The PDK used here is ASAP7 with modified .lib files: the timing, capacitance and power values were changed, while the .lef, .gds and wire RC files are unchanged. All results below are for the modified .lib, and differ from what the original PDK gives.

File: config.mk
export PLATFORM = asap7
export DESIGN_NAME = cfg_init_loader_flat
export DESIGN_NICKNAME = d
export VERILOG_FILES = /design/src/rtl/cfg_loader_pkg.sv /design/src/rtl/cfg_init_loader_if.sv /design/src/rtl/cfg_piso.sv /design/src/rtl/cfg_init_loader.sv /design/src/flat_wrapper.sv
export SDC_FILE = /design/constraint.sdc
export NUM_CORES = 1
export LEC_CHECK = 0
export BUFFER_PORTS_ARGS = -buffer_cell BUFx2_ASAP7_75t_R
export CORE_MARGIN = 1.2
export CORE_UTILIZATION = 54
export CORNER = WC
export CTS_CLUSTER_DIAMETER = 20
export DETAILED_ROUTE_END_ITERATION = 16
export PLACE_DENSITY = 0.79
export SLEW_MARGIN = 20
export SYNTH_ARGS = -nofsm -noshare
export SYNTH_HDL_FRONTEND = slang
export SYNTH_HIERARCHICAL = 1
export SYNTH_MINIMUM_KEEP_SIZE = 0
export SYNTH_SLANG_ARGS = --single-unit
export WC_NLDM_LIB_FILES = /design/modified/asap7sc7p5t_AO_RVT_SS_nldm_211120.lib /design/modified/asap7sc7p5t_INVBUF_RVT_SS_nldm_220122.lib /design/modified/asap7sc7p5t_OA_RVT_SS_nldm_211120.lib /design/modified/asap7sc7p5t_SIMPLE_RVT_SS_nldm_211120.lib /design/modified/asap7sc7p5t_SEQ_RVT_SS_nldm_220123.lib
File: constraint.sdc
# times in ps, capacitances in fF
create_clock -name clk -period 460 [get_ports clk]
set_input_delay 69 -clock clk [delete_from_list [all_inputs] [get_ports clk]]
set_output_delay 69 -clock clk [all_outputs]
set_load 0.5 [all_outputs]
File: src/rtl/cfg_loader_pkg.sv
// Shared types and constants for the LUT INIT loader.
package cfg_loader_pkg;

  localparam int unsigned DefaultInitW = 16;

  // CFG4 truth tables used when exercising the loader
  localparam logic [15:0] InitDecodeA = 16'h5054;
  localparam logic [15:0] InitSingle  = 16'h0001;

  typedef enum logic [1:0] {
    StIdle,
    StShift,
    StCommit
  } state_e;

endpackage

File: src/rtl/cfg_init_loader_if.sv
// Host request / LUT-bank configuration bundle for cfg_init_loader.
interface cfg_init_loader_if #(
  parameter int unsigned NUM_LUTS = 4,
  parameter int unsigned INIT_W   = cfg_loader_pkg::DefaultInitW
);
  localparam int unsigned AW = $clog2(NUM_LUTS);

  logic                req_valid;
  logic                req_ready;
  logic [AW-1:0]       req_addr;
  logic [INIT_W-1:0]   req_init;
  logic [NUM_LUTS-1:0] cfg_sel;
  logic                cfg_shift_en;
  logic                cfg_sdo;
  logic                cfg_commit;
  logic                done;
  logic                err;
  logic [NUM_LUTS-1:0] loaded;

  modport master (
    output req_valid, req_addr, req_init,
    input  req_ready, cfg_sel, cfg_shift_en, cfg_sdo, cfg_commit, done, err, loaded
  );

  modport slave (
    input  req_valid, req_addr, req_init,
    output req_ready, cfg_sel, cfg_shift_en, cfg_sdo, cfg_commit, done, err, loaded
  );

endinterface

File: src/rtl/cfg_piso.sv
// Parallel-load, shift-left register presenting its MSB as serial output.
module cfg_piso #(
  parameter int unsigned WIDTH = 16
) (
  input  logic             clk,
  input  logic             rst,
  input  logic             i_load,
  input  logic             i_shift,
  input  logic [WIDTH-1:0] i_data,
  output logic             o_msb
);

  logic [WIDTH-1:0] r_data;

  always_ff @(posedge clk or posedge rst) begin
    if (rst) begin
      r_data <= '0;
    end else if (i_load) begin
      r_data <= i_data;
    end else if (i_shift) begin
      r_data <= {r_data[WIDTH-2:0], 1'b0};
    end
  end

  assign o_msb = r_data[WIDTH-1];

endmodule

File: src/rtl/cfg_init_loader.sv
// Accepts INIT words over valid/ready, shifts each MSB-first into the selected LUT slot's
// config chain, then strobes commit and records the slot in the loaded bitmap.
module cfg_init_loader
  import cfg_loader_pkg::*;
#(
  parameter int unsigned NUM_LUTS = 4,
  parameter int unsigned INIT_W   = DefaultInitW
) (
  input logic              clk,
  input logic              rst,
  cfg_init_loader_if.slave bus
);

  localparam int unsigned     AW      = $clog2(NUM_LUTS);
  localparam int unsigned     CntW    = $clog2(INIT_W) + 1;
  localparam logic [CntW-1:0] LastBit = CntW'(INIT_W - 1);
  localparam logic [AW:0]     NumLuts = (AW + 1)'(NUM_LUTS);

  state_e              r_state, w_state_next;
  logic [NUM_LUTS-1:0] r_sel, r_loaded, w_sel_dec;
  logic [CntW-1:0]     r_cnt;
  logic                r_err;
  logic                w_hs, w_addr_ok, w_load, w_last, w_msb;
  logic                w_ready, w_shift_en, w_commit;

  assign w_hs      = bus.req_valid && (r_state == StIdle);
  assign w_addr_ok = {1'b0, bus.req_addr} < NumLuts;
  assign w_load    = w_hs && w_addr_ok;
  assign w_last    = (r_state == StShift) && (r_cnt == LastBit);
  assign w_sel_dec = NUM_LUTS'(1) << bus.req_addr;

  always_ff @(posedge clk or posedge rst) begin
    if (rst) begin
      r_state <= StIdle;
    end else begin
      r_state <= w_state_next;
    end
  end

  always_comb begin
    w_state_next = r_state;
    unique case (r_state)
      StIdle:   if (w_load) w_state_next = StShift;
      StShift:  if (w_last) w_state_next = StCommit;
      StCommit: w_state_next = StIdle;
      default:  w_state_next = StIdle;
    endcase
  end

  always_comb begin
    w_ready    = 1'b0;
    w_shift_en = 1'b0;
    w_commit   = 1'b0;
    unique case (r_state)
      StIdle:   w_ready    = 1'b1;
      StShift:  w_shift_en = 1'b1;
      StCommit: w_commit   = 1'b1;
      default:  ;
    endcase
  end

  // Slot select is held from capture through the commit cycle; loaded rises with commit.
  always_ff @(posedge clk or posedge rst) begin
    if (rst) begin
      r_sel    <= '0;
      r_cnt    <= '0;
      r_err    <= 1'b0;
      r_loaded <= '0;
    end else begin
      r_err <= w_hs && !w_addr_ok;
      if (w_load) begin
        r_sel <= w_sel_dec;
        r_cnt <= '0;
      end else if (r_state == StShift) begin
        r_cnt <= r_cnt + CntW'(1);
      end
      if (r_state == StCommit) begin
        r_sel <= '0;
      end
      if (w_last) begin
        r_loaded <= r_loaded | r_sel;
      end
    end
  end

  cfg_piso #(
    .WIDTH (INIT_W)
  ) u_piso (
    .clk     (clk),
    .rst     (rst),
    .i_load  (w_load),
    .i_shift (w_shift_en),
    .i_data  (bus.req_init),
    .o_msb   (w_msb)
  );

  assign bus.req_ready    = w_ready;
  assign bus.cfg_sel      = r_sel;
  assign bus.cfg_shift_en = w_shift_en;
  assign bus.cfg_sdo      = w_shift_en & w_msb;
  assign bus.cfg_commit   = w_commit;
  assign bus.done         = w_commit;
  assign bus.err          = r_err;
  assign bus.loaded       = r_loaded;

endmodule

File: src/flat_wrapper.sv
// flat-port wrapper written by rule: the top's interface ports become plain ports
module cfg_init_loader_flat import cfg_loader_pkg::*;
#(
  parameter int unsigned NUM_LUTS = 4,
  parameter int unsigned INIT_W   = DefaultInitW
)
  (clk, rst, bus_req_valid, bus_req_addr, bus_req_init, bus_req_ready, bus_cfg_sel, bus_cfg_shift_en, bus_cfg_sdo, bus_cfg_commit, bus_done, bus_err, bus_loaded);
  cfg_init_loader_if #(.NUM_LUTS(NUM_LUTS), .INIT_W(INIT_W)) bus_i ();
  input logic clk;
  input logic rst;
  input wire logic [$bits(bus_i.req_valid)-1:0] bus_req_valid;
  input wire logic [$bits(bus_i.req_addr)-1:0] bus_req_addr;
  input wire logic [$bits(bus_i.req_init)-1:0] bus_req_init;
  output wire logic [$bits(bus_i.req_ready)-1:0] bus_req_ready;
  output wire logic [$bits(bus_i.cfg_sel)-1:0] bus_cfg_sel;
  output wire logic [$bits(bus_i.cfg_shift_en)-1:0] bus_cfg_shift_en;
  output wire logic [$bits(bus_i.cfg_sdo)-1:0] bus_cfg_sdo;
  output wire logic [$bits(bus_i.cfg_commit)-1:0] bus_cfg_commit;
  output wire logic [$bits(bus_i.done)-1:0] bus_done;
  output wire logic [$bits(bus_i.err)-1:0] bus_err;
  output wire logic [$bits(bus_i.loaded)-1:0] bus_loaded;
  assign bus_i.req_valid = bus_req_valid;
  assign bus_i.req_addr = bus_req_addr;
  assign bus_i.req_init = bus_req_init;
  assign bus_req_ready = bus_i.req_ready;
  assign bus_cfg_sel = bus_i.cfg_sel;
  assign bus_cfg_shift_en = bus_i.cfg_shift_en;
  assign bus_cfg_sdo = bus_i.cfg_sdo;
  assign bus_cfg_commit = bus_i.cfg_commit;
  assign bus_done = bus_i.done;
  assign bus_err = bus_i.err;
  assign bus_loaded = bus_i.loaded;
  cfg_init_loader #(.NUM_LUTS(NUM_LUTS), .INIT_W(INIT_W)) u_core (.clk(clk), .rst(rst), .bus(bus_i));
endmodule
File: asap7_excerpts/config.mk
# Some lines of asap7/config.mk
# A value set with ?= is a default, which the design's own settings replace.
export DONT_USE_CELLS          = *x1p*_ASAP7* *xp*_ASAP7*
export DONT_USE_CELLS          += SDF* ICG*
export IO_PLACER_H             ?= M4
export IO_PLACER_V             ?= M5
export MIN_ROUTING_LAYER       ?= M2
export MIN_CLK_ROUTING_LAYER   ?= M4
export MAX_ROUTING_LAYER       ?= M7
File: asap7_excerpts/tech.lef
# Some lines of asap7/lef/asap7_tech_1x_201209.lef
LAYER M2
  TYPE ROUTING ;
  DIRECTION HORIZONTAL ;
  WIDTH 0.018 ;
  PITCH 0.045 0.036 ;
END M2
LAYER M3
  TYPE ROUTING ;
  DIRECTION VERTICAL ;
  PITCH 0.036 ;
  WIDTH 0.018 ;
END M3
LAYER M4
  TYPE ROUTING ;
  DIRECTION HORIZONTAL ;
  PITCH 0.048 ;
  WIDTH 0.024 ;
END M4
LAYER M5
  TYPE ROUTING ;
  DIRECTION VERTICAL ;
  PITCH 0.048 ;
  WIDTH 0.024 ;
END M5
LAYER M6
  TYPE ROUTING ;
  DIRECTION HORIZONTAL ;
  PITCH 0.064 ;
  WIDTH 0.032 ;
END M6
LAYER M7
  TYPE ROUTING ;
  DIRECTION VERTICAL ;
  PITCH 0.064 ;
  WIDTH 0.032 ;
  TYPE ROUTING ;
  DIRECTION VERTICAL ;
END M7
# Some lines of asap7/lef/asap7sc7p5t_28_R_1x_220121a.lef
SITE asap7sc7p5t
  CLASS CORE ;
  SIZE 0.054 BY 0.270 ;
END asap7sc7p5t
File: asap7_excerpts/setRC.tcl
# Some lines of asap7/setRC.tcl
# Resistance in kohm and capacitance in fF, per um of wire. Final timing uses extracted values instead.
set_layer_rc -layer M2 -resistance 4.62311E-02 -capacitance 1.84542E-01
set_layer_rc -layer M3 -resistance 3.63251E-02 -capacitance 1.53955E-01
set_layer_rc -layer M4 -resistance 2.03083E-02 -capacitance 1.89434E-01
set_layer_rc -layer M5 -resistance 1.93005E-02 -capacitance 1.71593E-01
set_layer_rc -layer M6 -resistance 1.18619E-02 -capacitance 1.76146E-01
set_layer_rc -layer M7 -resistance 1.25311E-02 -capacitance 1.47030E-01
set_wire_rc -signal -resistance 3.23151E-02 -capacitance 1.73323E-01
set_wire_rc -clock -resistance 5.13971E-02 -capacitance 1.44549E-01
File: asap7_excerpts/modified/cells.lib
/* modified .lib (not the original values) */
/* Excerpt of the modified library that the flow read. Cells: for some kinds of gate, the type with
   the most instances after synthesis of run 1. It also covers part of the worst setup path after
   synthesis of run 1. Delay tables are given for some arcs of that path, cut to the rows and
   columns near its slews and loads. Where several tables fit an arc's edges, the slowest sets its
   delay; tables that set no delay on this path are left out. Further tables are examples, with
   their first few index points only. Units and nominal conditions, the same in each file, are given
   once. Everything else is left out. */
/* /design/modified/asap7sc7p5t_AO_RVT_SS_nldm_211120.lib (modified) */
library (asap7sc7p5t_AO_RVT_SS_nldm_211120) {
  delay_model : table_lookup;
  capacitive_load_unit (1,ff);
  leakage_power_unit : "1pW";
  time_unit : "1ps";
  voltage_unit : "1V";
  nom_voltage : 0.63;
  lu_table_template (delay_template_7x7_x1) {
    variable_1 : input_net_transition;
    variable_2 : total_output_net_capacitance;
  }
  cell (AO21x1_ASAP7_75t_R) {
    area : 0.08748;
    leakage_power () {
      value : 2856.07;
    }
    pin (Y) {
      direction : output;
      function : "(A1 * A2) + (B)";
    }
    pin (A1) {
      direction : input;
      capacitance : 0.643132;
      rise_capacitance : 0.643132;
      fall_capacitance : 0.633825;
    }
    pin (A2) {
      direction : input;
      capacitance : 0.660315;
      rise_capacitance : 0.660017;
      fall_capacitance : 0.660315;
    }
    pin (B) {
      direction : input;
      capacitance : 0.661426;
      rise_capacitance : 0.656676;
      fall_capacitance : 0.661426;
    }
  }
  cell (AO21x2_ASAP7_75t_R) {
    area : 0.10206;
    pin (Y) {
      direction : output;
      function : "(A1 * A2) + (B)";
      timing () {
        related_pin : "B";
        timing_sense : positive_unate;
        timing_type : combinational;
        when : "(!A1 * A2)";
        cell_rise (delay_template_7x7_x1) {
          index_1 ("5, 10, 20, 40");
          index_2 ("1.44, 2.88, 5.76");
          values ( \
            "18.6411, 22.9932, 31.023", \
            "20.2015, 24.5184, 32.5369", \
            "23.2484, 27.5875, 35.6561", \
            "28.8275, 33.1832, 41.2445" \
          );
        }
      }
    }
    pin (A1) {
      direction : input;
      capacitance : 0.643691;
      rise_capacitance : 0.643691;
      fall_capacitance : 0.63503;
    }
    pin (A2) {
      direction : input;
      capacitance : 0.662107;
      rise_capacitance : 0.662107;
      fall_capacitance : 0.661977;
    }
    pin (B) {
      direction : input;
      capacitance : 0.66286;
      rise_capacitance : 0.658167;
      fall_capacitance : 0.66286;
    }
  }
}
/* /design/modified/asap7sc7p5t_INVBUF_RVT_SS_nldm_220122.lib (modified) */
library (asap7sc7p5t_INVBUF_RVT_SS_nldm_211120) {
  lu_table_template (delay_template_7x7_x1) {
    variable_1 : input_net_transition;
    variable_2 : total_output_net_capacitance;
  }
  power_lut_template (power_template_7x7_x1) {
    variable_1 : input_transition_time;
    variable_2 : total_output_net_capacitance;
  }
  cell (BUFx2_ASAP7_75t_R) {
    area : 0.0729;
    leakage_power () {
      value : 1565.3;
    }
    pin (Y) {
      direction : output;
      function : "A";
      timing () {
        related_pin : "A";
        timing_sense : positive_unate;
        timing_type : combinational;
        cell_fall (delay_template_7x7_x1) {
          index_1 ("40, 80");
          index_2 ("1.44, 2.88, 5.76, 11.52");
          values ( \
            "35.1905, 39.288, 46.2126, 58.842", \
            "44.9558, 49.3249, 56.5159, 69.347" \
          );
        }
      }
    }
    pin (A) {
      direction : input;
      capacitance : 0.521695;
      rise_capacitance : 0.521695;
      fall_capacitance : 0.521566;
    }
  }
  cell (INVx1_ASAP7_75t_R) {
    area : 0.04374;
    leakage_power () {
      value : 940.52;
    }
    pin (Y) {
      direction : output;
      function : "!A";
      timing () {
        related_pin : "A";
        timing_sense : negative_unate;
        timing_type : combinational;
        cell_rise (delay_template_7x7_x1) {
          index_1 ("5, 10");
          index_2 ("0.72, 1.44");
          values ( \
            "9.04179, 13.3072", \
            "10.652, 14.9468" \
          );
        }
      }
      internal_power () {
        related_pin : "A";
        rise_power (power_template_7x7_x1) {
          index_1 ("5, 10");
          index_2 ("0.72, 1.44");
          values ( \
            "0.10259, 0.104174", \
            "0.0996572, 0.101915" \
          );
        }
      }
    }
    pin (A) {
      direction : input;
      capacitance : 0.584554;
      rise_capacitance : 0.584554;
      fall_capacitance : 0.583893;
    }
  }
}
/* /design/modified/asap7sc7p5t_OA_RVT_SS_nldm_211120.lib (modified) */
library (asap7sc7p5t_OA_RVT_SS_nldm_211120) {
  lu_table_template (delay_template_7x7_x1) {
    variable_1 : input_net_transition;
    variable_2 : total_output_net_capacitance;
  }
  power_lut_template (power_template_7x7_x1) {
    variable_1 : input_transition_time;
    variable_2 : total_output_net_capacitance;
  }
  cell (OA211x2_ASAP7_75t_R) {
    area : 0.11664;
    leakage_power () {
      value : 2424.3;
    }
    pin (Y) {
      direction : output;
      function : "(A1 * B * C) + (A2 * B * C)";
      timing () {
        related_pin : "B";
        timing_sense : positive_unate;
        timing_type : combinational;
        when : "(A1 * !A2 * C)";
        cell_rise (delay_template_7x7_x1) {
          index_1 ("10, 20, 40");
          index_2 ("1.44, 2.88, 5.76");
          values ( \
            "34.2201, 39.7642, 49.0583", \
            "36.4663, 42.0047, 51.2947", \
            "40.8722, 46.3935, 55.6753" \
          );
        }
      }
      internal_power () {
        related_pin : "C";
        when : "(!A1 * A2 * B)";
        rise_power (power_template_7x7_x1) {
          index_1 ("5, 10, 20");
          index_2 ("1.44, 2.88, 5.76");
          values ( \
            "0.187465, 0.192378, 0.199363", \
            "0.186584, 0.191511, 0.198561", \
            "0.185032, 0.19035, 0.197301" \
          );
        }
      }
    }
    pin (A1) {
      direction : input;
      capacitance : 0.457043;
      rise_capacitance : 0.454555;
      fall_capacitance : 0.457043;
    }
    pin (A2) {
      direction : input;
      capacitance : 0.486217;
      rise_capacitance : 0.486217;
      fall_capacitance : 0.485763;
    }
    pin (B) {
      direction : input;
      capacitance : 0.368591;
      rise_capacitance : 0.368591;
      fall_capacitance : 0.363534;
    }
    pin (C) {
      direction : input;
      capacitance : 0.378908;
      rise_capacitance : 0.378908;
      fall_capacitance : 0.371952;
    }
  }
}
/* /design/modified/asap7sc7p5t_SIMPLE_RVT_SS_nldm_211120.lib (modified) */
library (asap7sc7p5t_SIMPLE_RVT_SS_nldm_211120) {
  lu_table_template (delay_template_7x7_x1) {
    variable_1 : input_net_transition;
    variable_2 : total_output_net_capacitance;
  }
  cell (AND2x2_ASAP7_75t_R) {
    area : 0.08748;
    leakage_power () {
      value : 2552.06;
    }
    pin (Y) {
      direction : output;
      function : "(A * B)";
      timing () {
        related_pin : "A";
        timing_sense : positive_unate;
        timing_type : combinational;
        cell_fall (delay_template_7x7_x1) {
          index_1 ("20, 40");
          index_2 ("2.88, 5.76");
          values ( \
            "38.4654, 46.2439", \
            "45.6338, 53.4428" \
          );
        }
      }
    }
    pin (A) {
      direction : input;
      capacitance : 0.416171;
      rise_capacitance : 0.416171;
      fall_capacitance : 0.406553;
    }
    pin (B) {
      direction : input;
      capacitance : 0.456061;
      rise_capacitance : 0.455596;
      fall_capacitance : 0.456061;
    }
  }
  cell (NAND2x1_ASAP7_75t_R) {
    area : 0.08748;
    leakage_power () {
      value : 1121.89;
    }
    pin (Y) {
      direction : output;
      function : "(!A) + (!B)";
      timing () {
        related_pin : "B";
        timing_sense : negative_unate;
        timing_type : combinational;
        cell_rise (delay_template_7x7_x1) {
          index_1 ("20, 40, 80");
          index_2 ("0.72, 1.44");
          values ( \
            "14.7403, 18.7485", \
            "19.4086, 24.6857", \
            "25.8494, 33.0222" \
          );
        }
      }
    }
    pin (A) {
      direction : input;
      capacitance : 0.952646;
      rise_capacitance : 0.952646;
      fall_capacitance : 0.919193;
    }
    pin (B) {
      direction : input;
      capacitance : 0.952177;
      rise_capacitance : 0.952083;
      fall_capacitance : 0.952177;
    }
  }
  cell (NOR2x1_ASAP7_75t_R) {
    area : 0.08748;
    leakage_power () {
      value : 2069.37;
    }
    pin (Y) {
      direction : output;
      function : "(!A * !B)";
      timing () {
        related_pin : "A";
        timing_sense : negative_unate;
        timing_type : combinational;
        cell_rise (delay_template_7x7_x1) {
          index_1 ("5, 10, 20");
          index_2 ("0.72, 1.44, 2.88");
          values ( \
            "9.76129, 13.0164, 19.4554", \
            "10.9038, 14.183, 20.6485", \
            "12.8815, 16.1853, 22.6901" \
          );
        }
      }
    }
    pin (A) {
      direction : input;
      capacitance : 1.16585;
      rise_capacitance : 1.13223;
      fall_capacitance : 1.16585;
    }
    pin (B) {
      direction : input;
      capacitance : 1.18501;
      rise_capacitance : 1.18501;
      fall_capacitance : 1.18287;
    }
  }
  cell (OR3x1_ASAP7_75t_R) {
    area : 0.08748;
    leakage_power () {
      value : 1406.04;
    }
    pin (Y) {
      direction : output;
      function : "(A) + (B) + (C)";
      timing () {
        related_pin : "A";
        timing_sense : positive_unate;
        timing_type : combinational;
        cell_rise (delay_template_7x7_x1) {
          index_1 ("5, 10, 20");
          index_2 ("0.72, 1.44, 2.88");
          values ( \
            "15.2081, 19.0609, 26.4436", \
            "16.5868, 20.4586, 27.876", \
            "19.3364, 23.1875, 30.5207" \
          );
        }
      }
    }
    pin (A) {
      direction : input;
      capacitance : 0.648031;
      rise_capacitance : 0.648031;
      fall_capacitance : 0.647158;
    }
    pin (B) {
      direction : input;
      capacitance : 0.602866;
      rise_capacitance : 0.595085;
      fall_capacitance : 0.602866;
    }
    pin (C) {
      direction : input;
      capacitance : 0.60348;
      rise_capacitance : 0.592938;
      fall_capacitance : 0.60348;
    }
  }
  cell (TIEHIx1_ASAP7_75t_R) {
    area : 0.04374;
    leakage_power () {
      value : 1.16238;
    }
    pin (H) {
      direction : output;
      function : "1";
    }
  }
}
/* /design/modified/asap7sc7p5t_SEQ_RVT_SS_nldm_220123.lib (modified) */
library (asap7sc7p5t_SEQ_RVT_SS_nldm_220123) {
  lu_table_template (delay_template_7x7) {
    variable_1 : input_net_transition;
    variable_2 : total_output_net_capacitance;
  }
  power_lut_template (passive_power_template_7x1) {
    variable_1 : input_transition_time;
  }
  cell (DFFASRHQNx1_ASAP7_75t_R) {
    area : 0.37908;
    leakage_power () {
      value : 4004.39;
    }
    pin (QN) {
      direction : output;
      function : "IQN";
      timing () {
        related_pin : "CLK";
        timing_sense : non_unate;
        timing_type : rising_edge;
        cell_fall (delay_template_7x7) {
          index_1 ("5, 10");
          index_2 ("2.88, 5.76");
          values ( \
            "95.5825, 114.488", \
            "97.29, 116.183" \
          );
        }
      }
    }
    pin (CLK) {
      direction : input;
      capacitance : 0.377564;
      rise_capacitance : 0.377564;
      fall_capacitance : 0.377055;
      internal_power () {
        when : "(!D * !RESETN * !SETN * !QN)";
        rise_power (passive_power_template_7x1) {
          index_1 ("5, 10, 20");
          values ( \
            "0.235617, 0.233873, 0.231109" \
          );
        }
      }
    }
    pin (D) {
      direction : input;
      capacitance : 0.459196;
      rise_capacitance : 0.459196;
      fall_capacitance : 0.453873;
    }
    pin (RESETN) {
      direction : input;
      capacitance : 0.612502;
      rise_capacitance : 0.612502;
      fall_capacitance : 0.609927;
    }
    pin (SETN) {
      direction : input;
      capacitance : 0.892977;
      rise_capacitance : 0.892977;
      fall_capacitance : 0.892533;
    }
    ff (IQN,IQNN) {
      clear : "!SETN";
      clocked_on : "CLK";
      next_state : "!D";
      preset : "!RESETN";
    }
  }
}
# results with the modified .lib
# Word-level counts from Yosys, hierarchy flattened
# Cells that the tools add are included.
[classes]
bitwise_logic = 2
eq_ne = 5
muxes = 12
n_shift = 1
n_reduce_logical = 7
addsub = 1
[op_table]
columns = ["operator", "count"]
rows = [
  ["$mux 16", 2],
  ["$mux 5", 2],
  ["$mux 4", 2],
  ["$reduce_bool 2->1", 3],
  ["$add 5x1->5 const B", 1],
  ["$eq 5x4->1 const B", 1],
  ["$mux 2", 2],
  ["$ne 2x1->1 const B", 2],
  ["$or 4x4->4", 1],
  ["$pmux 2 s2", 1],
  ["$shl 1x2->4 const A", 1],
  ["$mux 1", 3],
  ["$eq 2x1->1 const B", 1],
  ["$eq 2x2->1 const B", 1],
  ["$logic_and 1x1->1", 2],
  ["$logic_not 2->1", 1],
  ["$reduce_and 2->1", 1],
  ["$and 1x1->1", 1],
]
[totals]
wordCells = 33
register_bits = 31
in_bits = 21

# Depth between registers and ports, before layout
# Gate-level depths: netlist of run 1.
[logic_depth]
word_depth = 4
depth_mapped = 7

# Hierarchy
# The synthesis of run 1 kept the hierarchy.
[modules_own_cells]
columns = ["mod", "instances", "cells_each", "area_per_inst_um2", "seq_area_each_um2"]
rows = [
  ["cfg_init_loader", 1, 83, 12.262, 5.686],
  ["cfg_piso", 1, 86, 12.247, 6.065],
]

# Worst setup path after synthesis of run 1
# OpenSTA, ideal clock, no wires.
[synth_path]
path_type = "flip-flop to flip-flop"
start = "register u_core.r_state[1]"
end = "register u_core.u_piso.r_data[1]"
required_time_ps = 429.4
path_stages_with_launch = 7
path_buffers = 2
period_less_slack_ps = 342.8
path_slack_ps = 117.2
arrival_ps = 312.2
cell_sequence = "DFFASRHQNx1 BUFx2 AND2x2 BUFx3 NAND2x1 OA211x2 AO21x2"
[synth_via]
elab_chain_len = 3
[synth_lines]
columns = ["element", "line_no", "text"]
rows = [
  ["start: declaration", "cfg_init_loader.sv:19", "state_e r_state, w_state_next;"],
  ["start signal: assignment", "cfg_init_loader.sv:34", "r_state <= StIdle;"],
  ["start signal: assignment", "cfg_init_loader.sv:36", "r_state <= w_state_next;"],
  ["$eq 2x1->1", "cfg_init_loader.sv:54", "unique case (r_state)"],
  ["$mux 1", "cfg_init_loader.sv:54", ""],
  ["named net bus_cfg_shift_en", "flat_wrapper.sv:16", "output wire logic [$bits(bus_i.cfg_shift_en)-1:0] bus_cfg_shift_en;"],
  ["$reduce_bool 2->1 (no line)", "n/a", ""],
  ["end signal: assignment", "cfg_piso.sv:19", "r_data <= i_data;"],
  ["end signal: assignment", "cfg_piso.sv:21", "r_data <= {r_data[WIDTH-2:0], 1'b0};"],
  ["end: declaration", "cfg_piso.sv:13", "logic [WIDTH-1:0] r_data;"],
]
# The timed path passes the listed nets, and every way through them passes these cells.
# A chain may end at the register's enable or synchronous reset.

# Worst setup path after layout of run 1
[layout_path]
start = "register u_core.r_state[0]"
end = "output bus_cfg_shift_en"
[layout_via]
elab_chain_len = 2
[layout_lines]
columns = ["element", "line_no"]
rows = [
  ["$eq 2x1->1", "cfg_init_loader.sv:54"],
  ["$mux 1", "cfg_init_loader.sv:54"],
  ["end: declaration", "flat_wrapper.sv:16"],
]
# No other way between the ends.

# Cells and area after synthesis of run 1, for the excerpt's cell types
[synth_cell_usage]
columns = ["cell", "count", "total_area_um2"]
rows = [
  ["INVx1", 32, 1.400],
  ["DFFASRHQNx1", 31, 11.751],
  ["OA211x2", 18, 2.100],
  ["NAND2x1", 15, 1.312],
  ["AO21x1", 14, 1.225],
  ["AO21x2", 13, 1.327],
  ["AND2x2", 5, 0.437],
  ["BUFx2", 5, 0.364],
  ["OR3x1", 3, 0.262],
  ["NOR2x1", 2, 0.175],
  ["TIEHIx1", 2, 0.087],
  ["types not in the excerpt (17)", 29, 4.068],
  ["all cells", 169, 24.509],
]

# Worst setup path after synthesis of run 1, arc by arc
# OpenSTA, ideal clock, no wires.
[synth_launch]
path_type = "flip-flop to flip-flop"
launch_clk_at_ps = 0.0
[synth_path_arcs]
columns = ["cell", "arc", "edges", "input_transition_ps", "fanout", "load_cap_fF", "cell_delay_ps", "out_arrival_ps"]
rows = [
  ["DFFASRHQNx1", "CLK -> QN", "rise -> fall", 0.0, 4, 4.51, 104.6, 104.6],
  ["BUFx2", "A -> Y", "fall -> fall", 69.3, 10, 5.64, 53.5, 158.1],
  ["AND2x2", "A -> Y", "fall -> fall", 32.0, 7, 4.99, 48.5, 206.6],
  ["BUFx3", "A -> Y", "fall -> fall", 31.5, 10, 6.69, 39.4, 245.9],
  ["NAND2x1", "B -> Y", "fall -> rise", 26.0, 1, 0.37, 14.0, 259.9],
  ["OA211x2", "B -> Y", "rise -> rise", 20.9, 1, 0.66, 33.7, 293.6],
  ["AO21x2", "B -> Y", "rise -> rise", 14.6, 1, 0.46, 18.6, 312.2],
]
[synth_capture]
arrival_ps = 312.2
required_time_ps = 429.4
path_slack_ps = 117.2

# results with the modified .lib
==> metrics.cfg, run 1 <==
[run_status]
status=complete, no violations

[drt]
vias=1667
drtPass1Iterations=2
antenna_left=0
route.detailed.drc=0
viasPerCell=5.97
drtIter0Drc=33
wl_per_cell_um=1.46
postRouteWirelength_um=407

[yosys]
synth_largest_area_cell=DFFASRHQNx1
synthTopCellsByCount=INVx1, DFFASRHQNx1, OA211x2, NAND2x1, AO21x1
synth_area_per_cell_um2=0.145
yosysWarnings=34
asyncSetResetFlopFracSynth_pct=100
synth_most_common_cell=INVx1
synth-seq-cells=31
synth_area_leaders=DFFASRHQNx1, OA211x2, INVx1
synth_cells=169
synth_area_um2=24.5
synth-seq-area-share_pct=47.9
synth_top_area_share_pct=47.9
synth_ff_type=DFFASRHQNx1
yosysUniqueCellTypes=28

[timing]
fin_ws_ps=19.0
slew_headroom_pct=44.5
max_freq_ghz=2.27
timing.final.crit_share_pct=95.9
rsz0062_at_grt=no
fin_crit_ps=441
slew_viol_final=0
setup_viol=0
tightest_slew_ps=178
final-hold-violation-count=0
finClkSkew_ps=5.85
fin_setup_tns_ps=0

[place]
hpwl_um=298
port_buffers=33
finalWeightedCongestion=0.511
dp_slack_ps=69.5

[final_layout]
drive_above_1_share_pct=39.4
fin_nets=251
multi_input_area_um2=9.45
area_growth_pct=19.3
n_antenna_cell=0
seqCellArea_um2=11.8
fillers=232

[die]
ioPinCount=35
start_util_pct=56.9
core_region_area_um2=43.0
die_y_um=9.14
std_cell_rows=24
die_w_um=9.14
die-area_um2=83.5

[global_routing]
grtUsageTotal_pct=6.23
grt_max_degree=24
grt_pass1_wl_um=705
overflow=0
grt_pass1_vias=1600

[setup_path]
critPathLaunchType=register
path_class=reg2out
timing.critical_path.to_type=output pin
critPathMaxFanout=23
arrival_ps=372
cp.required_ps=391

[clocking]
clock_path_buffers=2
clock_sinks=31
h-tree-depth=2
cts.repair.resized=0
cts_tree=built
clk_latency_ps=63
post-cts-setup-buffer-count=0
clock-root-buffer=BUFx2
clk_pin_slew_worst_paths_ps=38
hold_buffers=0
numCtsBuffers=5

[pwr]
p_leak_nw=298
peakVddDrop_uv=2530
p_per_area_mw_per_mm2=12900

[min_path]
hold_class=in2reg

[job]
drv_cap=0

-- final timing paths --
| kind | from | end | slack [ps] | depth (start not counted) |
|---|---|---|---|---|
| worst max-delay path | u_core/r_state[0] | bus_cfg_shift_en | 19 | 4 |
| worst min-delay path | bus_req_init[7] | u_core/u_piso/r_data[7] | 23 | 2 |
| worst max register to register | u_core/r_state[0] | u_core/u_piso/r_data[3] | 64 | 6 |
| worst min register to register | u_core/bus.loaded[1] | u_core/bus.loaded[1] | 89 | 2 |
| max in group asynchronous | rst | u_core/u_piso/r_data[13] | 374 | 2 |
| min in group asynchronous | rst | u_core/bus.cfg_sel[0] | 40 | 2 |
-- routing by layer --
metal / up-vias / routed length [um] / GRT usage [%]
M7: - / 0 / 0
M6: 0 / 0 / 0
M5: 0 / 19 / 2.42
M4: 20 / 33 / 2.76
M3: 87 / 202 / 12.2
M2: 922 / 152 / 13.0
M1: 638 / - / -
-- cells by family after synthesis --
logic type | after synthesis | synth area share [%]
DFF | 31 | 47.9
and+or+nand+nor | 38 | 16.4
AOI/OAI and AO/OA | 51 | 22.1
buffers and inverters | 46 | 13.0
other | 3 | 0.535
-- critical path: stages (launching register included) --
cell	delay (ps)
DFFASRHQNx1	131
INVx11	24
AND2x2	65
BUFx6f	52
BUFx2	32
-- power breakdown --
group	leakage (nW)	total (W)	internal, W	switching (W)
logic	216	0.000182	0.000119	0.0000636
clock network	10.8	0.0000538	0.0000342	0.0000195
registers	71.5	0.000140	0.000114	0.0000257
total	298	0.000376	0.000267	0.000109
-- state kept, by name, summed over array words and instances (netlist names) --
name                  cells
u_core/r_cnt              5
u_core/bus.cfg_sel        4
u_core/u_piso/r_data     16
u_core/r_state            2
u_core/bus.loaded         4
-- cell usage in the layout (no fill, tap or decap) --
master	instances
AND2x2	5
AND3x1	4
AND4x1	3
AND5x2	1
AO21x1	14
AO21x2	13
AO31x2	1
BUFx2	40
BUFx6f	1
BUFx8	2
DFFASRHQNx1	31
INVx1	32
INVx11	1
INVx3	1
INVx4	2
NAND2x1	15
NAND3x2	1
NOR2x1	2
NOR3x2	1
OA211x2	18
OA21x2	3
OAI21x1	2
OR2x2	1
OR3x1	3
OR4x1	1
OR5x1	1
TIEHIx1	31
TIELOx1	1
-- cell type report --
type / count / share of cell area (%)
tap: 48 / 4.79
sequential: 31 / 40.2
tie: 32 / 4.79
clock inverter: 1 / 0.249
multi-input combinational: 89 / 32.3
clock buffer: 7 / 2.44
inverter: 35 / 6.03
timing repair buffer: 36 / 9.22
-- stage by stage --
step           util (%)  power (W)  cell area [um2]  std cells  hold WS, ps
2_1_floorplan         -   0.000311             25.8        198         75.2
3_3_place_gp       66.1   0.000322             28.5        271         90.0
3_5_place_dp       66.1   0.000324             28.5        271         90.5
4_1_cts            68.0   0.000377             29.2        279         21.1
5_1_grt            68.0   0.000390             29.2        279         16.8
6_report           68.0   0.000376             29.2        279         22.8
Power figures use the tool's default switching activity.
==> inputs of run 2 (changes only) <==
Settings changed: BUFFER_PORTS_ARGS -buffer_cell BUFx2_ASAP7_75t_R to unset, DONT_BUFFER_PORTS set to 1, PLACE_DENSITY 0.79 to 0.72, SKIP_CTS_REPAIR_TIMING set to 1.
# results with the modified .lib
==> metrics.cfg, run 2 (same netlist as run 1, synthesis figures left out) <==
[run_status]
status=complete, no violations

[die]
start_util_pct=56.9  ; unchanged
die_y_um=9.14  ; unchanged
die-area_um2=83.5  ; unchanged
core_region_area_um2=43.0  ; unchanged
std_cell_rows=24  ; unchanged
ioPinCount=35  ; unchanged
die_w_um=9.14  ; unchanged

[global_routing]
overflow=0  ; unchanged
grt_pass1_wl_um=696  ; -1.3%
grtUsageTotal_pct=6.19  ; -0.036 points
grt_pass1_vias=1468  ; -8.3%
grt_max_degree=25  ; +4.2%

[clocking]
cts_tree=built
clk_latency_ps=64  ; about the same
numCtsBuffers=5  ; unchanged
clock_path_buffers=2  ; unchanged
h-tree-depth=2  ; unchanged
clock-root-buffer=BUFx2
clk_pin_slew_worst_paths_ps=38  ; about the same
clock_sinks=31  ; unchanged

[setup_path]
critPathLaunchType=register
crit_chain=INVx11 -> AND2x2 -> BUFx6f
path_buf_inv=2  ; -1
cp.required_ps=391  ; about the same
path_class=reg2out
timing.critical_path.to_type=output pin
critPathMaxFanout=24  ; +4.3%
arrival_ps=355  ; -17 ps
slowest_delay_ps=146  ; +15 ps
slowest_stage=DFFASRHQNx1
crit_family=flip-flops

[final_layout]
n_antenna_cell=0  ; unchanged
regMostFlops=u_core/u_piso/r_data
largest_reg_flops=16  ; unchanged
multi_input_area_um2=9.45  ; unchanged
layout_common_cells=INVx1, DFFASRHQNx1, TIEHIx1
top_regs=u_core/u_piso/r_data: 16 flops, u_core/r_cnt: 5 flops
drive_above_1_share_pct=34.3  ; -5.1 points
fin_nets=233  ; -7.2%
fillers=222  ; -4.3%
seqCellArea_um2=11.8  ; unchanged
instances_no_fill=261  ; -6.5%
final_common_cell=INVx1
area_growth_pct=14.0

[pwr]
p_leak_nw=277  ; -7.1%
peakVddDrop_uv=3120  ; +24%
power.total_w=0.000361  ; -3.9%
p_per_area_mw_per_mm2=12900  ; +0.59%

[place]
hpwl_um=304  ; +2.1%
dpl.cell_count=238  ; -12%
dp_slack_ps=80.0  ; +10.5 ps
finalWeightedCongestion=0.533  ; +4.3%
port_buffers=0  ; -100%

[drt]
viasPerCell=6.17  ; +3.3%
dr_wl_m4_um=39  ; +18%
vias=1611  ; -3.4%
wl_per_cell_um=1.59  ; +8.7%
m3_length_um=206  ; +2.0%
antenna_left=0  ; unchanged
top_layer_used=M5
drtPass1Iterations=3  ; +1
m2Wirelength_um=148  ; -2.6%
route.detailed.drc=0  ; unchanged
postRouteWirelength_um=414  ; +1.7%
drtIter0Drc=33  ; unchanged

[min_path]
hold_class=in2reg

[timing]
fin_crit_ps=424  ; -16.9 ps
finClkSkew_ps=6.46  ; +0.604 ps
final-hold-violation-count=0  ; unchanged
slew_headroom_pct=45.9  ; +1.4 points
fin_ws_ps=35.9  ; +16.9 ps
setup_viol=0  ; unchanged
timing.final.crit_share_pct=92.2  ; -3.7 points
rsz0062_at_grt=no
tightest_slew_ps=173  ; -4.45 ps
slew_viol_final=0  ; unchanged
max_freq_ghz=2.36  ; +4.0%
fin_setup_tns_ps=0  ; unchanged
whs_ps=5.61  ; -17.2 ps

[job]
drv_cap=0  ; unchanged

==> run 2: per-layer routing <==
metal	GRT usage [%]	vias up
M7	0	-
M6	0	0
M5	2.72	0
M4	2.90	23
M3	12.0	102
M2	12.7	884
M1	-	602
==> run 2: area by class of cell <==
type	instances	share of cell area, %
flip-flops and latches	31	42.1
multi-input cells	89	33.8
inverters	35	6.32
well taps	48	5.01
tie cells	32	5.01
repair buffers	18	4.96
clock buffers	7	2.56
clock inverters	1	0.261
==> run 2: path summary, 6_finish.rpt <==
kind                                 startpoint                        to  slack (ps)  depth (start not counted)
max                           u_core/r_state[0]          bus_cfg_shift_en          36                          3
max reg2reg                   u_core/r_state[0]  u_core/u_piso/r_data[15]          70                          6
min in group asynchronous                   rst     u_core/bus.cfg_sel[1]          16                          1
min reg2reg                u_core/bus.loaded[0]      u_core/bus.loaded[0]          92                          2
min                             bus_req_init[1]   u_core/u_piso/r_data[1]           6                          1
max in group asynchronous                   rst  u_core/u_piso/r_data[15]         400                          1
==> run 2: per-stage QoR <==
step	utilization [%]	area, um2
after global routing	64.9	27.9
after floorplan	-	25.8
after detailed placement	60.5	26.1
final	64.9	27.9
after CTS	62.4	26.8
after global placement	60.5	26.1
==> run 2: report_power, final <==
group,switching [W],leakage (nW),total [W],internal (W)
Sequential,0.0000269,71.5,0.000141,0.000114
Clock,0.0000195,10.8,0.0000538,0.0000342
Combinational,0.0000605,195,0.000166,0.000106
Total,0.000107,277,0.000361,0.000254
==> inputs of run 3 (changes only) <==
Settings changed: CTS_BUF_LIST set to BUFx2_ASAP7_75t_R, GPL_TIMING_DRIVEN set to 0.
# results with the modified .lib
==> metrics.cfg, run 3 (same netlist as run 1, synthesis figures left out) <==
[pwr]
peakVddDrop_uv=2300  ; -26%
p_leak_nw=291  ; +5.1%
p_per_area_mw_per_mm2=12700  ; -1.5%
power.total_w=0.000360  ; -0.28%

[place]
hpwl_um=301  ; -0.82%
finalWeightedCongestion=0.536  ; +0.56%
port_buffers=0  ; unchanged
dp_slack_ps=91.8  ; +11.9 ps
placement.cell_area_um2=27.2  ; +4.3%

[global_routing]
grt_pass1_wl_um=686  ; -1.4%
grt_pass1_vias=1515  ; +3.2%
overflow=0  ; unchanged
grt_max_degree=17  ; -32%
grtUsageTotal_pct=6.24  ; +0.049 points

[clocking]
clock_sinks=31  ; unchanged
clock-root-buffer=BUFx2
h-tree-depth=2  ; unchanged
numCtsBuffers=5  ; unchanged
clk_latency_ps=63  ; about the same
cts_tree=built
clock_path_buffers=2  ; unchanged
clk_pin_slew_worst_paths_ps=37  ; about the same

[setup_path]
arrival_ps=412  ; +57 ps
critPathLaunchType=register
timing.critical_path.to_type=register
critPathMaxFanout=10  ; -58%
path_class=reg2reg
cp.required_ps=495  ; +104 ps

[timing]
rsz0062_at_grt=no
fin_crit_ps=377  ; -47.5 ps
final-hold-violation-count=0  ; unchanged
fin_ws_ps=83.4  ; +47.5 ps
finClkSkew_ps=6.11  ; -0.346 ps
slew_viol_final=0  ; unchanged
timing.final.crit_share_pct=81.9  ; -10 points
tightest_slew_ps=174  ; +0.475 ps
max_freq_ghz=2.66  ; +13%
setup_viol=0  ; unchanged
fin_setup_tns_ps=0  ; unchanged
slew_headroom_pct=45.7  ; -0.15 points

[drt]
route.detailed.drc=0  ; unchanged
antenna_left=0  ; unchanged
vias=1576  ; -2.2%
wl_per_cell_um=1.54  ; -2.8%
drtPass1Iterations=2  ; -1
viasPerCell=6.02  ; -2.5%
postRouteWirelength_um=404  ; -2.4%
drtIter0Drc=19  ; -42%

[final_layout]
final_common_cell=INVx1
layout_common_cells=INVx1, DFFASRHQNx1, TIEHIx1
top_regs=u_core/u_piso/r_data: 16 flops, u_core/r_cnt: 5 flops
fin_nets=234  ; +0.43%
fillers=234  ; +5.4%
finish.utilization_pct=65.7  ; +0.81 points
n_antenna_cell=0  ; unchanged
area_growth_pct=15.4
largest_reg_flops=16  ; unchanged
fin_area_um2=28.3  ; +1.3%
regMostFlops=u_core/u_piso/r_data
drive_above_1_share_pct=33.6  ; -0.63 points

[die]
ioPinCount=35  ; unchanged
start_util_pct=56.9  ; unchanged
core_region_area_um2=43.0  ; unchanged
die_w_um=9.14  ; unchanged
die_y_um=9.14  ; unchanged
std_cell_rows=24  ; unchanged
die-area_um2=83.5  ; unchanged

[job]
drv_cap=0  ; unchanged

[run_status]
status=complete, no violations

[min_path]
hold_class=in2reg

-- run 3: cell types whose count changed in the layout (fill, tap and decap cells not counted), sizes merged --
cell	before	now
BUF	25	24
INV	36	38
-- run 3: worst paths after layout --
| check | cells past startpoint | slack, ps | end | from |
|---|---|---|---|---|
| worst max-delay path | 6 | 83 | u_core/u_piso/r_data[15] | u_core/r_state[1] |
| worst min-delay path | 1 | 7 | u_core/u_piso/r_data[2] | bus_req_init[2] |
| worst max register to register | 6 | 83 | u_core/u_piso/r_data[15] | u_core/r_state[1] |
| worst min register to register | 2 | 90 | u_core/bus.cfg_sel[2] | u_core/bus.cfg_sel[2] |
| max in group asynchronous | 1 | 400 | u_core/u_piso/r_data[15] | rst |
| min in group asynchronous | 1 | 16 | u_core/bus.cfg_sel[0] | rst |
-- run 3: per-layer routing --
metal	vias up	global-route usage [%]	routed length, um
M1	604	-	-
M2	848	12.2	144
M3	102	12.7	199
M4	22	2.76	39
M5	0	2.72	21
M6	0	0	0
M7	-	0	0
-- run 3: report_power, final --
part	switching, W	total (W)	leakage (nW)	internal (W)
logic	0.0000706	0.000193	213	0.000122
registers	0.0000184	0.000132	71.5	0.000114
clock network	0.0000188	0.0000347	6.26	0.0000160
total	0.000108	0.000360	291	0.000252
-- run 3: cell type report --
cell class	count	area, um2	area share, %
Clock buffer	5	0.365	1.29
Timing Repair Buffer	8	0.583	2.06
Inverter	35	1.76	6.24
Clock inverter	3	0.160	0.567
Tie cell	32	1.40	4.95
Buffer	11	1.41	5.00
Multi-Input combinational cell	89	9.45	33.4
Tap cell	48	1.40	4.95
Sequential cell	31	11.8	41.5
-- run 3: critical path, stage by stage, from the launching register on --
cell	delay, ps
DFFASRHQNx1	118
BUFx2	59
AND2x2	55
BUFx3	44
NAND2x1	17
OA211x2	34
AO21x2	19
-- run 3: through the flow --
| stage | hold slack, ps | cells |
|---|---|---|
| 6_report | 6.53 | 262 |
| 5_1_grt | 1.03 | 262 |
| 4_1_cts | 1.35 | 254 |
| 3_5_place_dp | 75.7 | 246 |
| 3_3_place_gp | 75.7 | 246 |
| 2_1_floorplan | 75.2 | 198 |
